`config.mk`:
```
export PLATFORM = ihp-sg13g2
export DESIGN_NAME = data_cache
export DESIGN_NICKNAME = d
export VERILOG_FILES = /design/src/rtl/data_cache.sv
export SDC_FILE = /design/constraint.sdc
export NUM_CORES = 1
export LEC_CHECK = 0
export BUFFER_PORTS_ARGS = -buffer_cell sg13g2_buf_4
export CORE_MARGIN = 22
export CORE_UTILIZATION = 50
export CTS_CLUSTER_DIAMETER = 120
export DETAILED_ROUTE_END_ITERATION = 10
export PLACE_DENSITY = 0.69
export RECOVER_POWER = 25
export SLEW_MARGIN = 20
export SYNTH_ARGS = -nofsm -noshare
export SYNTH_HDL_FRONTEND = slang
export SYNTH_SLANG_ARGS = --single-unit
```
`constraint.sdc`:
```
create_clock -name CLK -period 2.05 [get_ports CLK]
set_input_delay 0.3075 -clock CLK [delete_from_list [all_inputs] [get_ports CLK]]
set_output_delay 0.3075 -clock CLK [all_outputs]
set_load 0.01 [all_outputs]
```
`src/rtl/data_cache.sv`:
```
// Direct-mapped, write-back, write-allocate data cache: 8 lines x 4 bytes.
// Hits are served combinationally in IDLE; misses walk WRITEBACK/FETCH/UPDATE.
module data_cache (
  input  logic        CLK,
  input  logic        RESET,
  input  logic        READ,
  input  logic        WRITE,
  input  logic [7:0]  ADDRESS,
  input  logic [7:0]  WRITEDATA,
  output logic [7:0]  READDATA,
  output logic        BUSYWAIT,
  output logic        MEM_READ,
  output logic        MEM_WRITE,
  output logic [5:0]  MEM_ADDRESS,
  output logic [31:0] MEM_WRITEDATA,
  input  logic [31:0] MEM_READDATA,
  input  logic        MEM_BUSYWAIT
);

  localparam int unsigned LINES   = 8;
  localparam int unsigned TAG_W   = 3;
  localparam int unsigned IDX_W   = 3;
  localparam int unsigned OFF_W   = 2;
  localparam int unsigned BYTE_W  = 8;
  localparam int unsigned BLOCK_W = 32;
  localparam int unsigned SEL_W   = OFF_W + 3;

  typedef enum logic [1:0] {IDLE, WRITEBACK, FETCH, UPDATE} state_t;

  state_t             state;
  logic [BLOCK_W-1:0] data_q [LINES];
  logic [TAG_W-1:0]   tag_q  [LINES];
  logic [LINES-1:0]   valid_q;
  logic [LINES-1:0]   dirty_q;
  logic [BLOCK_W-1:0] fill_q;
  logic [BYTE_W-1:0]  readdata_q;
  logic [TAG_W-1:0]   miss_tag_q;
  logic [IDX_W-1:0]   miss_idx_q;

  logic [TAG_W-1:0]   tag_in;
  logic [IDX_W-1:0]   idx_in;
  logic [OFF_W-1:0]   off_in;
  logic [SEL_W-1:0]   bit_sel;
  logic [IDX_W-1:0]   cur_idx;
  logic [TAG_W-1:0]   cur_tag;
  logic [BYTE_W-1:0]  sel_byte;
  logic               req;
  logic               hit;

  assign tag_in  = ADDRESS[7:5];
  assign idx_in  = ADDRESS[4:2];
  assign off_in  = ADDRESS[1:0];
  assign bit_sel = {off_in, 3'b000};
  assign req     = READ | WRITE;

  // The miss address is latched so a dropped request cannot corrupt the fill.
  assign cur_idx = (state == IDLE) ? idx_in : miss_idx_q;
  assign cur_tag = (state == IDLE) ? tag_in : miss_tag_q;

  assign hit      = valid_q[idx_in] && (tag_q[idx_in] == tag_in);
  assign sel_byte = data_q[idx_in][bit_sel +: BYTE_W];

  // CPU-side outputs: zero-stall hit path, last byte held otherwise.
  always_comb begin
    BUSYWAIT = (state != IDLE) || (req && !hit);
    READDATA = readdata_q;
    if ((state == IDLE) && READ && !WRITE && hit) READDATA = sel_byte;
  end

  // Memory-side outputs decoded from the state register.
  always_comb begin
    MEM_READ      = (state == FETCH);
    MEM_WRITE     = (state == WRITEBACK);
    MEM_ADDRESS   = {cur_tag, cur_idx};
    MEM_WRITEDATA = data_q[cur_idx];
    if (state == WRITEBACK) MEM_ADDRESS = {tag_q[cur_idx], cur_idx};
  end

  // Controller FSM and line storage updates.
  always_ff @(posedge CLK) begin
    if (!RESET) begin
      state      <= IDLE;
      valid_q    <= '0;
      dirty_q    <= '0;
      readdata_q <= '0;
    end else begin
      case (state)
        IDLE: begin
          if (req) begin
            if (hit) begin
              if (WRITE) begin
                data_q[idx_in][bit_sel +: BYTE_W] <= WRITEDATA;
                dirty_q[idx_in]                   <= 1'b1;
              end else begin
                readdata_q <= sel_byte;
              end
            end else begin
              miss_tag_q <= tag_in;
              miss_idx_q <= idx_in;
              if (valid_q[idx_in] && dirty_q[idx_in]) state <= WRITEBACK;
              else                                    state <= FETCH;
            end
          end
        end
        WRITEBACK: begin
          if (!MEM_BUSYWAIT) state <= FETCH;
        end
        FETCH: begin
          if (!MEM_BUSYWAIT) begin
            fill_q <= MEM_READDATA;
            state  <= UPDATE;
          end
        end
        UPDATE: begin
          data_q[miss_idx_q]  <= fill_q;
          tag_q[miss_idx_q]   <= miss_tag_q;
          valid_q[miss_idx_q] <= 1'b1;
          dirty_q[miss_idx_q] <= 1'b0;
          state               <= IDLE;
        end
        default: state <= IDLE;
      endcase
    end
  end

endmodule

```
* Word-level counts from Yosys, hierarchy flattened
Memories as Yosys holds them, arrays and structs flattened. Cells that the tools add are included.
Cells by class: magnitude comparators 4, bitwise gates (word level) 8, eq/ne operators 10, multiplexer cells 34, reductions and logical operators 20, shift operators 3, multiply operators 0, div/mod/pow operators 0, $add $sub $neg 1
Operator list (number):
- $mux W32 | 3
- $mux W8 | 4
- $reduce_or A32 Y1 | 1
- $shift A8 B7 Y32 const A | 1
- $shiftx A32 B6 Y8 | 1
- $shiftx A8 B7 Y32 | 1
- $or A8 B8 Y8 | 2
- $pmux W8 S2 | 1
- $reduce_and A4 Y1 | 4
- $mux W1 | 12
- $ne A2 B2 Y1 const B | 6
- $mux W2 | 5
- $mux W3 | 3
- $and A8 B8 Y8 | 1
- $logic_and A1 B1 Y1 | 8
- $lt A3 B4 Y1 const B | 2
- $not A8 Y8 | 1
- $pmux W2 S4 | 1
- $neg A5 Y7 | 1
- $bmux W1 S3 | 2
- $demux W1 S3 | 2
- $ge A3 B1 Y1 const B | 2
- $mux W6 | 1
- $eq A2 B2 Y1 const B | 2
- 9 further kinds | 13
Word-level totals: bits in latches 0, bits in read-only memories 0, input bits 53, output and inout bits 49, logic and storage cells 89, RAM bits 280, memories kept 2, register bits after elaboration 64
Memories:
- data_q | words 8, width 32, read ports 2, clocked after memory_dff 0, wr ports 1, RTL line 31 | logic [BLOCK_W-1:0] data_q [LINES];
- tag_q | words 8, width 3, read ports 2, clocked after memory_dff 0, wr ports 1, RTL line 32 | logic [TAG_W-1:0] tag_q [LINES];

* Logic depth before layout (Yosys ltp)
word-level depth 9, mapped depth 14, mapped depth without buffers 7

* Worst setup path after synthesis
Ideal clock, no wire load.
path kind input port to output port, start point input ADDRESS[3], end point output MEM_WRITEDATA[10], path slack 0.154 ns, data arrival time 1.588 ns, path buffers 7, required time 1.742 ns, stages 10, cells stage by stage buf_8 buf_16 buf_8 buf_2 mux2_1 buf_2 buf_4 buf_4 mux4_1 mux2_1
On the way: word-level cells in the longest chain between the ends 2
RTL lines:
- from (decl) | RTL line 8 | input logic [7:0] ADDRESS,
- $mux W3 | RTL line 57 | assign cur_idx = (state == IDLE) ? idx_in : miss_idx_q;
- $mem_v2 Z8 W32
- to (decl) | RTL line 15 | output logic [31:0] MEM_WRITEDATA,
Every way passes these cells.

* Final worst setup path
start point input ADDRESS[2], end point output READDATA[1]
On the way: word-level cells in the longest chain between the ends 5, elaborated cells between the ends (all ways) 9, classes of those cells eq/ne: 1; shift: 1; mux: 3; reduce/logical: 2; memory: 2
RTL lines:
- parallel branches: the longest is 4 deep, another holds $mem_v2 Z8 W32
- $mux W8 * | RTL line 67 | if ((state == IDLE) && READ && !WRITE && hit) READDATA = sel_byte;
- to (decl) | RTL line 10 | output logic [7:0] READDATA,
Every way passes the cells marked *. The select of a mux whose other input is x is not followed.

==> impl_metrics.ini <==
[yosys]
synth_top_cell_area_share_pct = 47.1
syn_area_um2 = 35800
synth_seq_cells = 344
syn_inst = 1687
ys_warn_count = 1
synth_cell_types = 34
avgSynthCellArea_um2 = 21.2
synth_area_leaders = dfrbpq_1, mux2_1, mux4_1
ys_seq_area_share_pct = 47.1
synthFlopType = dfrbpq_1
yosysTopAreaCell = dfrbpq_1

[die]
tap_cells = 0
row_count = 70
fp.dieH_um = 312
core_area_um2 = 70700
start_util_pct = 50.6
num_io_pins = 102
chipWidth_um = 312
die_area_um2 = 97100

[critical_path]
max_stage_delay_ns = 0.21
crit_fanout = 6
start_kind = input port
crit_family = buffers and inverters
critPathBufInv = 6
slowest_stage = a221oi_1
path_common_cell = buf_8
path_cells = buf_8 > buf_16 > buf_8 > mux2_1 > a22oi_1 > nand3_1 > a221oi_1 > buf_2 > nand2_2 > buf_8 > o21ai_1 > nand2_1 > buf_4
cp_data_required_time_ns = 1.74
crit_type = in -> out
end_kind = output pin
cp.arrival_ns = 1.79

[timing]
worstMarginPinSlew_ns = 0.733
setup_ws_ns = -0.0441
period_minus_slack_ns = 2.09
slew_headroom_pct = 70.8
rsz0062_at_grt = true
fin_skew_ns = 0.0105
max_freq_ghz = 0.478
slew_violations = 0
finalSetupViolCount = 25
timing.final.crit_share_pct = 102
final_hold_viol_count = 0
drv_fanout = 0

[clocking]
cts_buffer_depth = 3
cts_made_buffers = 52
htree_num_levels = 3
path_clk_slew_ns = 0.02
cts-root-buf = buf_8
clkLatencyLatePin_ns = 0.34
cts.sinks = 344
cts_tree = done

[power_and_ir_drop]
p_leak_nw = 1990
power-per-cell-area_nw_per_um2 = 406
max-vdd-ir-drop_mv = 11.3

[outcome]
violations = negative setup slack
outcome = complete, but fails checks

[detailed_routing]
first_iter_violations = 932
dr_wl_metal4_um = 4520
totalWireLength_um = 85300
metal2_length_um = 41100
wl_per_cell_um = 36.3
vias = 15200
ant_nets = 0
drc = 0
viasPerCell = 6.47
wl_metal3_um = 39600
drt_pass1_iterations = 5

[layout]
finalNetCount = 2398
instances_no_fill = 2348
area_growth_pct = 25.4
final_cell_mix = mux2_1, tiehi, dfrbpq_1, buf_1, o21ai_1
drive_gt1_share_pct = 17.8
final_common_cell = mux2_1
n_antenna_cell = 0
final_core_util_pct = 63.5

[global_routing]
grt-ovfl-total = 0
antenna_found_initial = 0
grt_pass1_wl_um = 123000
grt_pass1_vias = 15500
grt_max_degree = 9
grt_use_total_pct = 11.1

[placed_design]
dp.cells = 2207
place_congestion = 0.525
place.port_buffers = 101
dp_hpwl_um = 63900
place_ws_ns = -0.144

[hold_path]
hold_class = in -> reg

[run]
drv_cap = 0
-- kinds of logic (layout without fill, tap and decap cells) --
| logic type | Yosys count | in the layout | share of synthesized area, % |
|---|---|---|---|
| xor gates and xnor gates | 1 | 1 | 0.0405 |
| buffers and inverters | 262 | 580 | 7.94 |
| AOI/OAI and AO/OA | 290 | 290 | 8.22 |
| and+or+nand+nor | 327 | 327 | 8.16 |
| muxes | 462 | 462 | 28.5 |
| other | 1 | 344 | 0.0203 |
| DFF | 344 | 344 | 47.1 |
-- cells in the mapped netlist, types with 13 or more instances --
library cell and instances:
a21oi_1 41, a22oi_1 43, buf_4 16, a21o_1 17
nor2_1 50, buf_8 39, buf_2 48, nand2_1 79
nand2b_1 14, nand2_2 32, a221oi_1 32, nand3_1 77
inv_1 51, o21ai_1 157, mux2_1 370, mux4_1 92
nor2b_1 13, dfrbpq_1 344, buf_1 102
-- tightest hold or removal path, stage by stage --
cell     delay (ns)
buf_4          0.06
nand2_1        0.03
o21ai_1        0.04
-- report_power, final --
| part | total [mW] | switching (mW) | internal (mW) |
|---|---|---|---|
| clock network | 5.75 | 2.04 | 3.70 |
| registers | 9.85 | 0.172 | 9.68 |
| logic | 2.62 | 1.09 | 1.54 |
| total | 18.2 | 3.30 | 14.9 |
-- state kept, by name, indices dropped and copies added (netlist names) --
| register | count |
|---|---|
| data_q | 256 |
| dirty_q | 8 |
| state | 2 |
| tag_q | 24 |
| miss_idx_q | 3 |
| miss_tag_q | 3 |
| fill_q | 32 |
| readdata_q | 8 |
| valid_q | 8 |
-- worst paths after layout --
check             endpoint             start  depth (start not counted)  slack [ns]
min             fill_q[24]  MEM_READDATA[24]                          3        0.13
min reg2reg     fill_q[15]        fill_q[15]                          2        0.30
max            READDATA[1]        ADDRESS[2]                         13       -0.04
max reg2reg  data_q[7][23]          state[1]                         10       -0.02
-- per-stage QoR --
step | setup TNS (ns) | cell area (um^2) | hold WS, ns | power [mW]
2_1_floorplan | 0 | 38300 | 0.266 | 11.5
6_report | -0.370 | 44900 | 0.126 | 18.2
3_5_place_dp | -18.26 | 41000 | 0.291 | 12.2
5_1_grt | -8.19 | 44900 | 0.0798 | 18.6
4_1_cts | -0.182 | 43900 | 0.0850 | 18.0
3_3_place_gp | -26.48 | 41000 | 0.280 | 12.2
-- routing by layer --
layer	GRT usage (%)	vias up	share of wire, %
Metal4	0.575	13	5.3
Metal5	0	-	0.080
Metal1	-	7463	-
Metal2	25.8	7145	48
Metal3	18.9	563	46
-- repair_timing --
item | CTS | global route
resized for setup | 46 | 78
pin swaps | 34 | 32
hold buffers | 0 | 0
setup buffers | 44 | 47
endpoints found under the setup margin | 44 | 104
-- layout make-up --
class,instances,area (um^2)
fillers,3281,25800
flip-flops and latches,344,16900
multi-input cells,1080,16200
repair buffers,471,6680
tie cells,344,2500
clock buffers,57,2390
inverters,52,288
Note: power is estimated with default switching activity, not from simulation.
